File: src/rtl/hazard_ctrl_pkg.sv
// Shared pipeline definitions for the hazard controller: state encodings,
// control-bundle encodings and fixed pipeline constants.
package hazard_ctrl_pkg;

  typedef enum logic [1:0] {
    ST_RUN        = 2'd0,
    ST_LOAD_STALL = 2'd1,
    ST_MULDIV     = 2'd2,
    ST_MEM_WAIT   = 2'd3
  } state_e;

  localparam logic [31:0] NOP            = 32'h0000_0000;
  localparam logic [4:0]  REG_ZERO       = 5'd0;
  localparam int          MULDIV_LAT_DEF = 32;

  // Pipeline-register steering; IF_ID enable is inverted (1 = do not capture).
  typedef struct packed {
    logic pc_write;
    logic if_id_enable;
    logic if_id_flush;
    logic id_ex_bubble;
  } ctrl_t;

  localparam ctrl_t CTRL_PASS  = '{pc_write: 1'b1, if_id_enable: 1'b0,
                                   if_id_flush: 1'b0, id_ex_bubble: 1'b0};
  localparam ctrl_t CTRL_HOLD  = '{pc_write: 1'b0, if_id_enable: 1'b1,
                                   if_id_flush: 1'b0, id_ex_bubble: 1'b1};
  localparam ctrl_t CTRL_FLUSH = '{pc_write: 1'b1, if_id_enable: 1'b0,
                                   if_id_flush: 1'b1, id_ex_bubble: 1'b0};
  localparam ctrl_t CTRL_RESET = '{pc_write: 1'b0, if_id_enable: 1'b1,
                                   if_id_flush: 1'b1, id_ex_bubble: 1'b1};

endpackage

File: src/rtl/hazard_ctrl_load_use_cmp.sv
// Load-use detector: a load in EX writing a register read by the instruction in ID.
// Purely combinational; writes to the zero register never create a hazard.
module load_use_cmp
  import hazard_ctrl_pkg::*;
(
  input  logic       i_mem_read,
  input  logic [4:0] i_ex_rt,
  input  logic [4:0] i_id_rs,
  input  logic [4:0] i_id_rt,
  output logic       o_hazard
);

  logic w_rs_match;
  logic w_rt_match;

  assign w_rs_match = (i_ex_rt == i_id_rs);
  assign w_rt_match = (i_ex_rt == i_id_rt);
  assign o_hazard   = i_mem_read && (i_ex_rt != REG_ZERO) && (w_rs_match || w_rt_match);

endmodule

File: src/rtl/hazard_ctrl.sv
// Pipeline hazard controller: load-use, multiply/divide, fetch-wait stalls and branch flush.
// Controls are decoded combinationally from state and inputs so they settle before the negedge sampling point.
module hazard_ctrl
  import hazard_ctrl_pkg::*;
#(
  parameter int MULDIV_LAT = MULDIV_LAT_DEF,
  parameter int CNT_W      = 6
) (
  input  logic             clk,
  input  logic             rst_n,
  input  logic             ID_EX_MemRead,
  input  logic [4:0]       ID_EX_Rt,
  input  logic [4:0]       IF_ID_Rs,
  input  logic [4:0]       IF_ID_Rt,
  input  logic             branch_taken,
  input  logic             jump,
  input  logic             mem_ready,
  input  logic             muldiv_start,
  output logic             PC_write,
  output logic             IF_ID_enable,
  output logic             IF_ID_flush,
  output logic             ID_EX_bubble,
  output logic             busy,
  output logic [CNT_W-1:0] stall_cnt
);

  localparam logic [CNT_W-1:0] MULDIV_LOAD = CNT_W'(MULDIV_LAT - 1);

  state_e           r_state;
  logic [CNT_W-1:0] r_cnt;

  state_e           w_next_state;
  logic [CNT_W-1:0] w_next_cnt;
  ctrl_t            w_ctrl;
  ctrl_t            w_out;
  logic             w_load_use;
  logic             w_redirect;

  load_use_cmp u_load_use_cmp (
    .i_mem_read (ID_EX_MemRead),
    .i_ex_rt    (ID_EX_Rt),
    .i_id_rs    (IF_ID_Rs),
    .i_id_rt    (IF_ID_Rt),
    .o_hazard   (w_load_use)
  );

  assign w_redirect = branch_taken | jump;

  always_comb begin
    w_ctrl       = CTRL_PASS;
    w_next_state = ST_RUN;
    w_next_cnt   = '0;
    unique case (r_state)
      // A MEM_WAIT cycle with the fetch complete is decoded exactly like RUN.
      ST_RUN, ST_MEM_WAIT: begin
        if (!mem_ready) begin
          w_ctrl       = CTRL_HOLD;
          w_next_state = ST_MEM_WAIT;
        end else if (muldiv_start) begin
          w_ctrl       = CTRL_HOLD;
          w_next_state = ST_MULDIV;
          w_next_cnt   = MULDIV_LOAD;
        end else if (w_load_use) begin
          w_ctrl       = CTRL_HOLD;
          w_next_state = ST_LOAD_STALL;
        end else if (w_redirect) begin
          w_ctrl       = CTRL_FLUSH;
        end
      end
      // The bubble is already in EX, so the dependent instruction may advance.
      ST_LOAD_STALL: begin
        w_ctrl = w_redirect ? CTRL_FLUSH : CTRL_PASS;
      end
      ST_MULDIV: begin
        if (r_cnt != '0) begin
          w_ctrl       = CTRL_HOLD;
          w_next_state = ST_MULDIV;
          w_next_cnt   = r_cnt - CNT_W'(1);
        end else if (!mem_ready) begin
          w_ctrl       = CTRL_HOLD;
          w_next_state = ST_MEM_WAIT;
        end
      end
      default: begin
        w_ctrl       = CTRL_HOLD;
        w_next_state = ST_RUN;
      end
    endcase
  end

  always_ff @(posedge clk or negedge rst_n) begin
    if (!rst_n) begin
      r_state <= ST_RUN;
      r_cnt   <= '0;
    end else begin
      r_state <= w_next_state;
      r_cnt   <= w_next_cnt;
    end
  end

  // Reset overrides the decode immediately rather than waiting for a clock.
  assign w_out        = rst_n ? w_ctrl : CTRL_RESET;
  assign PC_write     = w_out.pc_write;
  assign IF_ID_enable = w_out.if_id_enable;
  assign IF_ID_flush  = w_out.if_id_flush;
  assign ID_EX_bubble = w_out.id_ex_bubble;
  assign busy         = rst_n && (r_state != ST_RUN);
  assign stall_cnt    = r_cnt;

endmodule

File: config.mk
export PLATFORM = asap7
export DESIGN_NAME = hazard_ctrl
export DESIGN_NICKNAME = d
export VERILOG_FILES = /design/src/rtl/hazard_ctrl_pkg.sv /design/src/rtl/hazard_ctrl_load_use_cmp.sv /design/src/rtl/hazard_ctrl.sv
export SDC_FILE = /design/constraint.sdc
export NUM_CORES = 1
export LEC_CHECK = 0
export CORE_AREA = 1 1 5.2 5.4
export CORNER = TC
export DETAILED_ROUTE_END_ITERATION = 6
export DIE_AREA = 0 0 6.2 6.4
export DONT_BUFFER_PORTS = 1
export PLACE_DENSITY = 0.78
export SLEW_MARGIN = 25
export SYNTH_ARGS = -nofsm -noshare
export SYNTH_HDL_FRONTEND = slang
export SYNTH_HIERARCHICAL = 1
export SYNTH_MINIMUM_KEEP_SIZE = 0
export SYNTH_SLANG_ARGS = --single-unit
export TNS_END_PERCENT = 1
File: constraint.sdc
# times in ps, capacitances in fF
create_clock -name clk -period 470 [get_ports clk]
set_input_delay 94 -clock clk [delete_from_list [all_inputs] [get_ports clk]]
set_output_delay 94 -clock clk [all_outputs]
set_load 3 [all_outputs]
File: asap7_excerpts/config.mk
# Excerpt of asap7/config.mk
# The design's config.mk overrides what is set with ?=.
export DONT_USE_CELLS          = *x1p*_ASAP7* *xp*_ASAP7*
export DONT_USE_CELLS          += SDF* ICG*
export MIN_ROUTING_LAYER       ?= M2
export MIN_CLK_ROUTING_LAYER   ?= M4
export MAX_ROUTING_LAYER       ?= M7
File: asap7_excerpts/tech.lef
# Excerpt of asap7/lef/asap7_tech_1x_201209.lef
LAYER M1
  TYPE ROUTING ;
  DIRECTION VERTICAL ;
  PITCH 0.036 ;
  WIDTH 0.018 ;
END M1
LAYER M2
  TYPE ROUTING ;
  DIRECTION HORIZONTAL ;
  WIDTH 0.018 ;
  PITCH 0.045 0.036 ;
END M2
LAYER M3
  TYPE ROUTING ;
  DIRECTION VERTICAL ;
  PITCH 0.036 ;
  WIDTH 0.018 ;
END M3
LAYER M4
  TYPE ROUTING ;
  DIRECTION HORIZONTAL ;
  PITCH 0.048 ;
  WIDTH 0.024 ;
END M4
LAYER M5
  TYPE ROUTING ;
  DIRECTION VERTICAL ;
  PITCH 0.048 ;
  WIDTH 0.024 ;
END M5
LAYER M6
  TYPE ROUTING ;
  DIRECTION HORIZONTAL ;
  PITCH 0.064 ;
  WIDTH 0.032 ;
END M6
LAYER M7
  TYPE ROUTING ;
  DIRECTION VERTICAL ;
  PITCH 0.064 ;
  WIDTH 0.032 ;
  TYPE ROUTING ;
  DIRECTION VERTICAL ;
END M7
# Excerpt of asap7/lef/asap7sc7p5t_28_R_1x_220121a.lef
SITE asap7sc7p5t
  CLASS CORE ;
  SIZE 0.054 BY 0.270 ;
END asap7sc7p5t
File: asap7_excerpts/setRC.tcl
# Excerpt of asap7/setRC.tcl
# kohm/um and fF/um, for estimates until the routed wires are extracted.
set_layer_rc -layer M2 -resistance 4.62311E-02 -capacitance 1.84542E-01
set_layer_rc -layer M3 -resistance 3.63251E-02 -capacitance 1.53955E-01
set_layer_rc -layer M4 -resistance 2.03083E-02 -capacitance 1.89434E-01
set_layer_rc -layer M5 -resistance 1.93005E-02 -capacitance 1.71593E-01
set_layer_rc -layer M6 -resistance 1.18619E-02 -capacitance 1.76146E-01
set_layer_rc -layer M7 -resistance 1.25311E-02 -capacitance 1.47030E-01
set_wire_rc -signal -resistance 3.23151E-02 -capacitance 1.73323E-01
set_wire_rc -clock -resistance 5.13971E-02 -capacitance 1.44549E-01
File: asap7_excerpts/cells.lib
/* Parts of the Liberty data used for synthesis and timing (excerpt, values as in the source). It
   holds, for a selection of cell families, the type with the most instances after synthesis of the
   first run. Some cells of the worst setup path after synthesis of the first run are included. Some
   of that path's arcs have their delay table, in full. Further tables are examples, with their
   first few index points only. Units and nominal conditions, the same in each file, are given once.
   Other cells, attributes and tables are omitted. */
/* asap7/lib/NLDM/asap7sc7p5t_INVBUF_RVT_TT_nldm_220122.lib.gz */
library (asap7sc7p5t_INVBUF_RVT_TT_nldm_211120) {
  delay_model : table_lookup;
  capacitive_load_unit (1,ff);
  leakage_power_unit : "1pW";
  time_unit : "1ps";
  voltage_unit : "1V";
  input_threshold_pct_fall : 50;
  input_threshold_pct_rise : 50;
  nom_temperature : 25;
  nom_voltage : 0.7;
  output_threshold_pct_fall : 50;
  output_threshold_pct_rise : 50;
  slew_lower_threshold_pct_fall : 10;
  slew_lower_threshold_pct_rise : 10;
  slew_upper_threshold_pct_fall : 90;
  slew_upper_threshold_pct_rise : 90;
  operating_conditions (PVT_0P7V_25C) {
    process : 1;
    temperature : 25;
    voltage : 0.7;
  }
  cell (INVx1_ASAP7_75t_R) {
    area : 0.04374;
    leakage_power () {
      value : 51.1588;
    }
    pin (Y) {
      direction : output;
      function : "!A";
      max_capacitance : 46.08;
    }
    pin (A) {
      direction : input;
      capacitance : 0.619928;
    }
  }
}
/* asap7/lib/NLDM/asap7sc7p5t_OA_RVT_TT_nldm_211120.lib.gz */
library (asap7sc7p5t_OA_RVT_TT_nldm_211120) {
  lu_table_template (delay_template_7x7_x1) {
    variable_1 : input_net_transition;
    variable_2 : total_output_net_capacitance;
  }
  cell (OA21x2_ASAP7_75t_R) {
    area : 0.10206;
    pin (Y) {
      direction : output;
      function : "(A1 * B) + (A2 * B)";
      max_capacitance : 92.16;
      timing () {
        related_pin : "A2";
        timing_sense : positive_unate;
        timing_type : combinational;
        cell_fall (delay_template_7x7_x1) {
          index_1 ("5, 10, 20, 40, 80, 160, 320");
          index_2 ("1.44, 2.88, 5.76, 11.52, 23.04, 46.08, 92.16");
          values ( \
            "23.7496, 27.2029, 32.9431, 43.0255, 62.0723, 99.6304, 174.522", \
            "25.1128, 28.5773, 34.3032, 44.415, 63.4473, 101.005, 175.893", \
            "28.2634, 31.7266, 37.4671, 47.5623, 66.6215, 104.268, 179.098", \
            "34.282, 37.7652, 43.53, 53.5663, 72.6427, 110.264, 185.039", \
            "42.9291, 46.6267, 52.5942, 62.9456, 82.053, 119.585, 194.456", \
            "55.0393, 59.0121, 65.3016, 75.7632, 95.0174, 132.842, 207.39", \
            "71.4792, 75.9554, 82.7653, 93.5677, 112.82, 150.28, 225.441" \
          );
        }
      }
    }
    pin (A1) {
      direction : input;
      capacitance : 0.554684;
    }
    pin (A2) {
      direction : input;
      capacitance : 0.584891;
    }
    pin (B) {
      direction : input;
      capacitance : 0.572654;
    }
  }
}
/* asap7/lib/NLDM/asap7sc7p5t_SEQ_RVT_TT_nldm_220123.lib */
library (asap7sc7p5t_SEQ_RVT_TT_nldm_220123) {
  power_lut_template (passive_power_template_7x1) {
    variable_1 : input_transition_time;
  }
  cell (DFFASRHQNx1_ASAP7_75t_R) {
    area : 0.37908;
    leakage_power () {
      value : 288.555;
    }
    pin (QN) {
      direction : output;
      function : "IQN";
      max_capacitance : 46.08;
    }
    pin (CLK) {
      direction : input;
      capacitance : 0.462899;
      internal_power () {
        when : "(!D * !RESETN * !SETN * !QN)";
        rise_power (passive_power_template_7x1) {
          index_1 ("5, 10, 20");
          values ( \
            "0.267014, 0.264108, 0.259228" \
          );
        }
      }
    }
    pin (D) {
      direction : input;
      capacitance : 0.561679;
    }
    pin (RESETN) {
      direction : input;
      capacitance : 0.73979;
    }
    pin (SETN) {
      direction : input;
      capacitance : 1.07945;
    }
    ff (IQN,IQNN) {
      clear : "!SETN";
      clocked_on : "CLK";
      next_state : "!D";
      preset : "!RESETN";
    }
  }
}
/* asap7/lib/NLDM/asap7sc7p5t_SIMPLE_RVT_TT_nldm_211120.lib.gz */
library (asap7sc7p5t_SIMPLE_RVT_TT_nldm_211120) {
  lu_table_template (delay_template_7x7_x1) {
    variable_1 : input_net_transition;
    variable_2 : total_output_net_capacitance;
  }
  cell (OR2x2_ASAP7_75t_R) {
    area : 0.08748;
    pin (Y) {
      direction : output;
      function : "(A) + (B)";
      max_capacitance : 92.16;
      timing () {
        related_pin : "B";
        timing_sense : positive_unate;
        timing_type : combinational;
        cell_fall (delay_template_7x7_x1) {
          index_1 ("5, 10, 20, 40, 80, 160, 320");
          index_2 ("1.44, 2.88, 5.76, 11.52, 23.04, 46.08, 92.16");
          values ( \
            "22.7402, 26.1801, 31.8515, 41.8772, 60.9155, 98.477, 173.418", \
            "24.0987, 27.5225, 33.2169, 43.2571, 62.3079, 99.8879, 174.817", \
            "27.3217, 30.7461, 36.4453, 46.491, 65.5452, 103.114, 178.033", \
            "33.2661, 36.7419, 42.4701, 52.54, 71.5134, 109.112, 184.046", \
            "41.655, 45.286, 51.1951, 61.4608, 80.6826, 118.15, 193.069", \
            "53.1033, 57.0376, 63.2255, 73.6393, 92.5639, 130.781, 205.428", \
            "68.0405, 72.4828, 79.3239, 90.0236, 109.318, 146.76, 221.716" \
          );
        }
      }
    }
    pin (A) {
      direction : input;
      capacitance : 0.506717;
    }
    pin (B) {
      direction : input;
      capacitance : 0.520764;
    }
  }
  cell (XNOR2x1_ASAP7_75t_R) {
    area : 0.17496;
    leakage_power () {
      value : 232.348;
    }
    pin (Y) {
      direction : output;
      function : "(A * B) + (!A * !B)";
      max_capacitance : 46.08;
    }
    pin (A) {
      direction : input;
      capacitance : 1.51956;
    }
    pin (B) {
      direction : input;
      capacitance : 1.51635;
    }
  }
}
; The excerpt's cells in the synthesized netlist of the first run
[synth_cell_usage]
columns = lib_cell, n, area_um2
row1 = INVx1, 11, 0.481
row2 = DFFASRHQNx1, 8, 3.033
row3 = XNOR2x1, 7, 1.225
row4 = OA21x2, 2, 0.204
row5 = OR2x2, 2, 0.175
row6 = types not in the excerpt (20), 46, 5.482
row7 = all cells, 76, 10.600

; Worst setup path after synthesis of the first run, arc by arc
; No wires, ideal clock.
[synth_path_start]
kind = in2out
input_arrival_ps = 94.0
[synth_arcs]
columns = lib_cell, pins, edges, input_slew_ps, load_cap_fF, arc_delay_ps
row1 = XNOR2x2, B to Y, rise to fall, 0.0, 0.46, 30.1
row2 = AND5x1, B to Y, fall to fall, 8.7, 0.52, 20.5
row3 = OA211x2, A2 to Y, fall to fall, 8.0, 2.10, 34.2
row4 = OR2x2, B to Y, fall to fall, 17.9, 1.65, 27.1
row5 = OA21x2, A2 to Y, fall to fall, 11.9, 1.27, 25.3
row6 = AO221x1, A2 to Y, fall to fall, 10.9, 3.53, 42.8
row7 = BUFx2, A to Y, fall to fall, 30.5, 3.00, 30.5
[synth_path_end]
arrival_ps = 304.5
t_required_ps = 376.0
path_slack_ps = 71.5

==> results of run 1 <==
-- flip-flops by register name, summed over array words and instances (netlist names) --
signal / flops
r_state: 2
stall_cnt: 6
-- routing by layer --
layer	GRT usage	up-vias
M4	0.0602	21
M5	0.0248	0
M2	0.109	375
M7	0	-
M1	-	267
M6	0	0
M3	0.122	59
-- power groups by stage --
stage	Sequential [mW]	Clock [mW]	Combinational, mW
6_report	0.0433	0.0125	0.0810
3_3_place_gp	0.0437	0	0.0799
5_1_grt	0.0444	0.0137	0.0850
4_1_cts	0.0434	0.0127	0.0810
2_1_floorplan	0.0408	0	0.0790
3_5_place_dp	0.0438	0	0.0808
-- cells in the mapped netlist, types with 2 or more instances --
cell type / number
AOI211x1: 2
XNOR2x1: 7
AO221x1: 2
OR2x2: 2
DFFASRHQNx1: 8
AND2x2: 3
INVx1: 11
NAND2x1: 4
OR5x1: 2
XNOR2x2: 7
AO21x2: 4
AO21x1: 4
OA21x2: 2
OA211x2: 3
AND5x1: 3
AND3x1: 3
-- cells by family (layout without fill, tap and decap cells) --
group,count (synthesis),after routing,share of synthesized area
AND/OR/NAND/NOR,21,21,0.204
AO/OA/AOI/OAI,19,19,0.224
XOR/XNOR,14,14,0.221
buffers and inverters,13,14,0.0605
flip-flops,8,8,0.286
other,1,8,0.00413
-- worst max-delay path by stage --
stage,startpoint,to,slack [ps],cells past startpoint
3_5_place_dp,ID_EX_Rt[0],ID_EX_bubble,89,6
3_3_place_gp,ID_EX_Rt[0],ID_EX_bubble,90,6
6_report,ID_EX_Rt[0],ID_EX_bubble,89,6
2_1_floorplan,IF_ID_Rs[0],IF_ID_enable,71,7
5_1_grt,ID_EX_Rt[0],ID_EX_bubble,84,6
4_1_cts,ID_EX_Rt[0],ID_EX_bubble,89,6
-- final cells by class --
class	instances	share of cell area
Clock buffer	3	0.0184
Tie cell	8	0.0294
Tap cell	32	0.0784
Inverter	11	0.0404
Sequential cell	8	0.255
Multi-Input combinational cell	54	0.578
-- worst reg2reg max path, stage by stage, from the launching register on --
cell	delay (ps)
DFFASRHQNx1	78
AND4x2	52
AOI211x1	38
AO21x2	38
==> results.json, run 1 <==
{
  "layout.nets": 108,
  "clk-insertion-delay-late_ps": 37,
  "crit_required_ps": 376,
  "clock_sinks": 8,
  "fmax_mhz": 2620,
  "worst_pin_slew_ps": 77.8,
  "switching_share": 0.422,
  "cts_buffer_depth": 2,
  "finalMaxSlewViolations": 0,
  "cts_buffers": 3,
  "hold_viol": 0,
  "syn_inst": 76,
  "finish.utilization": 0.662,
  "crit_type": "primary input to output pin",
  "dieWidth_um": 6.20,
  "startpoint_type": "primary input",
  "worst_hold_slack_ps": 31.7,
  "drive_gt1_frac": 0.310,
  "finClkSkew_ps": 1.91,
  "ys_top_cells_by_area": "DFFASRHQNx1 29%, XNOR2x1 12%, XNOR2x2 11%",
  "drt-vias-per-instance": 6.22,
  "worst-r2r-setup-slack_ps": 258,
  "r2r-start": "stall_cnt[0]",
  "async_flop_share": 1.00,
  "cp.arrival_ps": 287,
  "rsz0062_at_grt": "no",
  "seq_area_um2": 3.03,
  "io_pins": 33,
  "final_antenna_net_count": 0,
  "pre_cts_slack_ps": 88.7,
  "critPathBufInv": 0,
  "dr_wl_m4_um": 28,
  "layout_common_cells": "11 x INVx1, 8 x DFFASRHQNx1, 8 x TIEHIx1",
  "fp.dieArea_um2": 39.7,
  "critPathSlowestCell": "AO221x1",
  "setup_tns_ps": 0,
  "gp_congestion": 0.511,
  "power.leakage_nw": 7.15,
  "crit_chain": "XNOR2x2 > AND5x1 > OA211x2 > OR2x2 > OA31x2 > AO221x1",
  "wl_m3_um": 84,
  "cts_tree": "done",
  "multi_input_area_um2": 6.88,
  "cts_resized": 0,
  "avgSynthCellArea_um2": 0.139,
  "track_usage": 0.0635,
  "period_share": 0.811,
  "netlist.area_leader.share": 0.286,
  "hold_buffers": 0,
  "p_int_uw": 79.0,
  "filler_cell_count": 115,
  "place_area_um2": 11.7,
  "dpl.hpwl_um": 150,
  "antenna_cells": 0,
  "period_needed_ps": 381,
  "p_switching_uw": 57.8,
  "status": "completed",
  "start_util": 0.590,
  "place.port_buffers": 0,
  "grt_pass1_wl_um": 314,
  "setup_viol": 0,
  "routed_wl_um": 176,
  "route.detailed.drc": 0,
  "setup_ws_ps": 88.6,
  "synth_top_flop_cell": "DFFASRHQNx1",
  "clk_pin_slew_ps": 14,
  "ir_drop_mv": 2.74,
  "chipHeight_um": 6.40,
  "yosysTopAreaCell": "DFFASRHQNx1",
  "core-area_um2": 18.0,
  "yosysSeqAreaShare": 0.286,
  "grt_overflow": 0,
  "p_clk_frac": 0.091,
  "path_max_fanout": 3,
  "final_cells": 116,
  "crit_family": "compound AO/OA/AOI/OAI gates",
  "power_density_nw_per_um2": 11500,
  "rows": 16,
  "seqPwrFrac": 0.317,
  "grt_max_degree": 11,
  "fin_area_um2": 11.9,
  "wl_m2_um": 49,
  "hp-class": "primary input to asynchronous set/reset pin",
  "slowest_delay_ps": 48,
  "reg2regPathDepth": 3,
  "placed_cells": 113,
  "synth_cell_type_count": 25,
  "cap_violations": 0,
  "p_comb_frac": 0.592,
  "firstDrtPassIters": 2,
  "r2r-end": "stall_cnt[3]",
  "route.vias.total": 722,
  "yosysWarnings": 33,
  "grt_pass1_vias": 761,
  "slew_headroom": 0.757,
  "post-cts-setup-buffer-count": 0,
  "syn_area_um2": 10.6,
  "ys_ff_latch": 8,
  "post_drt_wl_per_cell_um": 1.52,
  "h-tree-depth": 1,
  "drtIter0Drc": 14,
  "ctsRootBufferMaster": "BUFx2",
  "highest_layer": "M5",
  "area_growth_pct": 12.2,
  "finalPower_uw": 137,
  "layout_commonest_cell": "INVx1",
  "worst_setup_path_end_kind": "output pin"
}
No activity file was read; power rests on OpenSTA's default activity.
==> run 2: changes to the inputs <==
--- a/config.mk
+++ b/config.mk
@@ -5,12 +5,12 @@
 export SDC_FILE = /design/constraint.sdc
 export NUM_CORES = 1
 export LEC_CHECK = 0
-export CORE_AREA = 1 1 5.2 5.4
+export CORE_AREA = 1 1 5.3 5.5
 export CORNER = TC
 export DETAILED_ROUTE_END_ITERATION = 6
-export DIE_AREA = 0 0 6.2 6.4
+export DIE_AREA = 0 0 6.3 6.5
 export DONT_BUFFER_PORTS = 1
-export PLACE_DENSITY = 0.78
+export PLACE_DENSITY = 0.75
 export SLEW_MARGIN = 25
 export SYNTH_ARGS = -nofsm -noshare
 export SYNTH_HDL_FRONTEND = slang
==> constraint.sdc (replaced) <==
# times in ps, capacitances in fF
create_clock -name clk -period 400 [get_ports clk]
set_input_delay 80 -clock clk [delete_from_list [all_inputs] [get_ports clk]]
set_output_delay 80 -clock clk [all_outputs]
set_load 3 [all_outputs]
==> results.json, run 2 (synthesis gave the netlist of run 1 again) <==
{
  "routed_wl_um": 181,
  "cts_buffer_depth": 2,
  "largest_register_ffs": 6,
  "h-tree-depth": 1,
  "period_share": 0.882,
  "setup_viol": 0,
  "slew_headroom": 0.758,
  "place.port_buffers": 0,
  "p_int_uw": 92.8,
  "route.detailed.drc": 0,
  "path_max_fanout": 3,
  "grt_pass1_wl_um": 302,
  "layout_commonest_cell": "INVx1",
  "gp_congestion": 0.491,
  "worst_pin_slew_ps": 77.3,
  "placed_cells": 113,
  "ir_drop_mv": 3.61,
  "drtIter0Drc": 21,
  "switching_share": 0.426,
  "antenna_cells": 0,
  "drt-vias-per-instance": 5.98,
  "cp.arrival_ps": 273,
  "firstDrtPassIters": 2,
  "rsz0062_at_grt": "no",
  "grt_max_degree": 11,
  "grt_overflow": 0,
  "final_cells": 116,
  "reg2regPathDepth": 3,
  "final_antenna_net_count": 0,
  "p_clk_frac": 0.093,
  "setup_tns_ps": 0,
  "area_growth_pct": 12.2,
  "clock_sinks": 8,
  "ctsRootBufferMaster": "BUFx2",
  "p_comb_frac": 0.592,
  "p_switching_uw": 68.9,
  "cap_violations": 0,
  "drive_gt1_frac": 0.310,
  "startpoint_type": "primary input",
  "fp.dieArea_um2": 41.0,
  "power_density_nw_per_um2": 13600,
  "start_util": 0.575,
  "hp-class": "primary input to asynchronous set/reset pin",
  "rows": 16,
  "power.leakage_nw": 7.15,
  "core-area_um2": 18.4,
  "hold_viol": 0,
  "post_drt_wl_per_cell_um": 1.56,
  "cts_buffers": 3,
  "post-cts-setup-buffer-count": 0,
  "track_usage": 0.0586,
  "finalMaxSlewViolations": 0,
  "hold_buffers": 0,
  "layout_common_cells": "11 x INVx1, 8 x DFFASRHQNx1, 8 x TIEHIx1",
  "worst_setup_path_end_kind": "output pin",
  "period_needed_ps": 353,
  "crit_type": "primary input to output pin",
  "clk-insertion-delay-late_ps": 37,
  "status": "completed",
  "crit_required_ps": 320,
  "fmax_mhz": 2830,
  "seqPwrFrac": 0.315,
  "layout.nets": 108,
  "dieWidth_um": 6.30,
  "finClkSkew_ps": 2.48,
  "clk_pin_slew_ps": 15,
  "grt_pass1_vias": 711,
  "cts_resized": 0,
  "chipHeight_um": 6.50,
  "route.vias.total": 694,
  "io_pins": 33,
  "finish.utilization": 0.646,
  "cts_tree": "done",
  "dpl.hpwl_um": 156
}
==> run 2: cell counts in the layout (fill, tap and decap cells not counted) <==
Identical to the previous run, type by type.
==> run 2: through the flow <==
| step | instance area (µm²) | hold WS, ps | total power, mW | setup WS (ps) |
|---|---|---|---|---|
| 2_1_floorplan | 10.9 | 58.8 | 0.141 | 29.5 |
| 3_3_place_gp | 11.7 | 59.0 | 0.145 | 47.6 |
| 3_5_place_dp | 11.7 | 59.0 | 0.147 | 46.6 |
| 4_1_cts | 11.9 | 17.3 | 0.162 | 46.6 |
| 5_1_grt | 11.9 | 15.4 | 0.168 | 42.4 |
| 6_report | 11.9 | 17.1 | 0.162 | 47.2 |
==> run 2: cell type report <==
class	instances	area (µm²)
clock buffer	3	0.219
fill	113	6.53
inverter	11	0.481
multi-input combinational	54	6.88
sequential	8	3.03
tap	32	0.933
tie	8	0.350
==> run 2: path summary, 6_finish.rpt <==
kind | to | slack [ps] | startpoint
setup / recovery | IF_ID_enable | 47 | ID_EX_Rt[0]
hold / removal | stall_cnt[1] | 17 | rst_n
setup reg to reg | stall_cnt[4] | 188 | r_state[1]
hold reg to reg | stall_cnt[5] | 65 | stall_cnt[5]
max in group asynchronous | stall_cnt[0] | 368 | rst_n
min in group clk | r_state[1] | 63 | mem_ready
==> run 2: critical path, stage by stage <==
cell	delay (ps)
XNOR2x2	26
AND5x1	37
OA211x2	31
OR2x2	23
OA31x2	27
AO221x1	48
==> run 2: power by group through the flow <==
stage | combinational [mW] | clock, mW | sequential, mW
final | 0.0958 | 0.0150 | 0.0509
after floorplan | 0.0928 | 0 | 0.0479
after global routing | 0.100 | 0.0163 | 0.0521
after global placement | 0.0942 | 0 | 0.0510
after CTS | 0.0961 | 0.0151 | 0.0509
after detailed placement | 0.0955 | 0 | 0.0515
==> run 2: routing by layer <==
| layer | track usage | up-vias | routed length (µm) |
|---|---|---|---|
| M1 | - | 264 | - |
| M7 | 0 | - | 0 |
| M4 | 0.0450 | 20 | 23 |
| M5 | 0.0317 | 0 | 17 |
| M2 | 0.113 | 356 | 59 |
| M6 | 0 | 0 | 0 |
| M3 | 0.102 | 54 | 81 |
==> run 3: changes to the inputs <==
--- a/config.mk
+++ b/config.mk
@@ -5,12 +5,13 @@
 export SDC_FILE = /design/constraint.sdc
 export NUM_CORES = 1
 export LEC_CHECK = 0
-export CORE_AREA = 1 1 5.3 5.5
+export CORE_AREA = 1 1 5.2 5.4
 export CORNER = TC
+export CTS_BUF_LIST = BUFx4_ASAP7_75t_R
 export DETAILED_ROUTE_END_ITERATION = 6
-export DIE_AREA = 0 0 6.3 6.5
+export DIE_AREA = 0 0 6.2 6.4
 export DONT_BUFFER_PORTS = 1
-export PLACE_DENSITY = 0.75
+export PLACE_DENSITY = 0.78
 export SLEW_MARGIN = 25
 export SYNTH_ARGS = -nofsm -noshare
 export SYNTH_HDL_FRONTEND = slang
==> results.json, run 3 (synthesis gave the netlist of run 1 again) <==
{
  "cts_resized": 0,
  "hp-class": "primary input to asynchronous set/reset pin",
  "route.vias.total": 706,
  "rsz0062_at_grt": "no",
  "drt-vias-per-instance": 6.09,
  "place.port_buffers": 0,
  "critPathBufInv": 0,
  "multi_input_area_um2": 6.88,
  "drive_gt1_frac": 0.310,
  "dieWidth_um": 6.20,
  "finClkSkew_ps": 1.17,
  "layout_commonest_cell": "INVx1",
  "rows": 16,
  "grt_max_degree": 11,
  "ir_drop_mv": 3.59,
  "final_antenna_net_count": 0,
  "clock_sinks": 8,
  "largest_register_ffs": 6,
  "crit_required_ps": 320,
  "setup_ws_ps": 46.9,
  "worst_pin_slew_ps": 77.7,
  "cap_violations": 0,
  "fmax_mhz": 2830,
  "slowest_delay_ps": 48,
  "hold_buffers": 0,
  "dpl.hpwl_um": 151,
  "wl_m3_um": 81,
  "setup_viol": 0,
  "antenna_cells": 0,
  "cts_buffers": 3,
  "power_density_nw_per_um2": 13900,
  "h-tree-depth": 1,
  "finalMaxSlewViolations": 0,
  "crit_family": "compound AO/OA/AOI/OAI gates",
  "ctsRootBufferMaster": "BUFx4",
  "pre_cts_slack_ps": 46.6,
  "layout.nets": 108,
  "finalPower_uw": 166,
  "firstDrtPassIters": 2,
  "start_util": 0.590,
  "cp.arrival_ps": 273,
  "startpoint_type": "primary input",
  "filler_cell_count": 109,
  "slew_headroom": 0.757,
  "status": "completed",
  "io_pins": 33,
  "grt_pass1_wl_um": 314,
  "grt_overflow": 0,
  "track_usage": 0.0642,
  "highest_layer": "M5",
  "fp.dieArea_um2": 39.7,
  "period_share": 0.883,
  "drtIter0Drc": 14,
  "area_growth_pct": 13.1,
  "dr_wl_m4_um": 28,
  "chipHeight_um": 6.40,
  "cts_tree": "done",
  "seq_area_um2": 3.03,
  "power.leakage_nw": 7.31,
  "cts_buffer_depth": 2,
  "period_needed_ps": 353,
  "worst_setup_path_end_kind": "output pin",
  "crit_chain": "XNOR2x2 > AND5x1 > OA211x2 > OR2x2 > OA31x2 > AO221x1",
  "post_drt_wl_per_cell_um": 1.50,
  "post-cts-setup-buffer-count": 0,
  "grt_pass1_vias": 761,
  "crit_type": "primary input to output pin",
  "clk_pin_slew_ps": 12,
  "clk-insertion-delay-late_ps": 45,
  "route.detailed.drc": 0,
  "setup_tns_ps": 0,
  "wl_m2_um": 48,
  "gp_congestion": 0.512,
  "layout_common_cells": "11 x INVx1, 8 x DFFASRHQNx1, 8 x TIEHIx1",
  "path_max_fanout": 3,
  "core-area_um2": 18.0,
  "hold_viol": 0,
  "critPathSlowestCell": "AO221x1",
  "routed_wl_um": 174
}
-- run 3: final timing paths --
path	from	end	slack, ps	cells after the start
max in group asynchronous	rst_n	stall_cnt[5]	378	0
worst max-delay path	ID_EX_Rt[0]	ID_EX_bubble	47	6
worst min-delay path	rst_n	r_state[1]	10	0
worst min register to register	stall_cnt[5]	stall_cnt[5]	64	1
worst max register to register	r_state[1]	stall_cnt[1]	190	3
min in group clk	mem_ready	r_state[1]	55	2
-- run 3: power by group --
group | internal (mW) | switching, mW
Sequential | 0.0361 | 0.0149
Clock | 0.0134 | 0.00710
Combinational | 0.0491 | 0.0455
Total | 0.0986 | 0.0675
-- run 3: area by class of cell --
type / count / share of cell area
well taps: 32 / 0.0779
inverters: 11 / 0.0401
tie cells: 8 / 0.0292
clock buffers: 3 / 0.0255
flip-flops and latches: 8 / 0.253
multi-input cells: 54 / 0.574
-- run 3: metrics by stage --
step	hold WS [ps]	util	cell area, µm²	std cells
floorplan	58.8	-	10.9	83
global placement	59.0	0.650	11.7	113
detailed placement	59.0	0.650	11.7	113
CTS	9.53	0.667	12.0	116
global route	8.00	0.667	12.0	116
finish	9.65	0.667	12.0	116
-- run 3: layer usage --
metal  vias to the layer above  global-route usage
M5                           0              0.0292
M6                           0                   0
M2                         362               0.113
M3                          59               0.119
M7                           -                   0
M1                         266                   -
M4                          19              0.0602
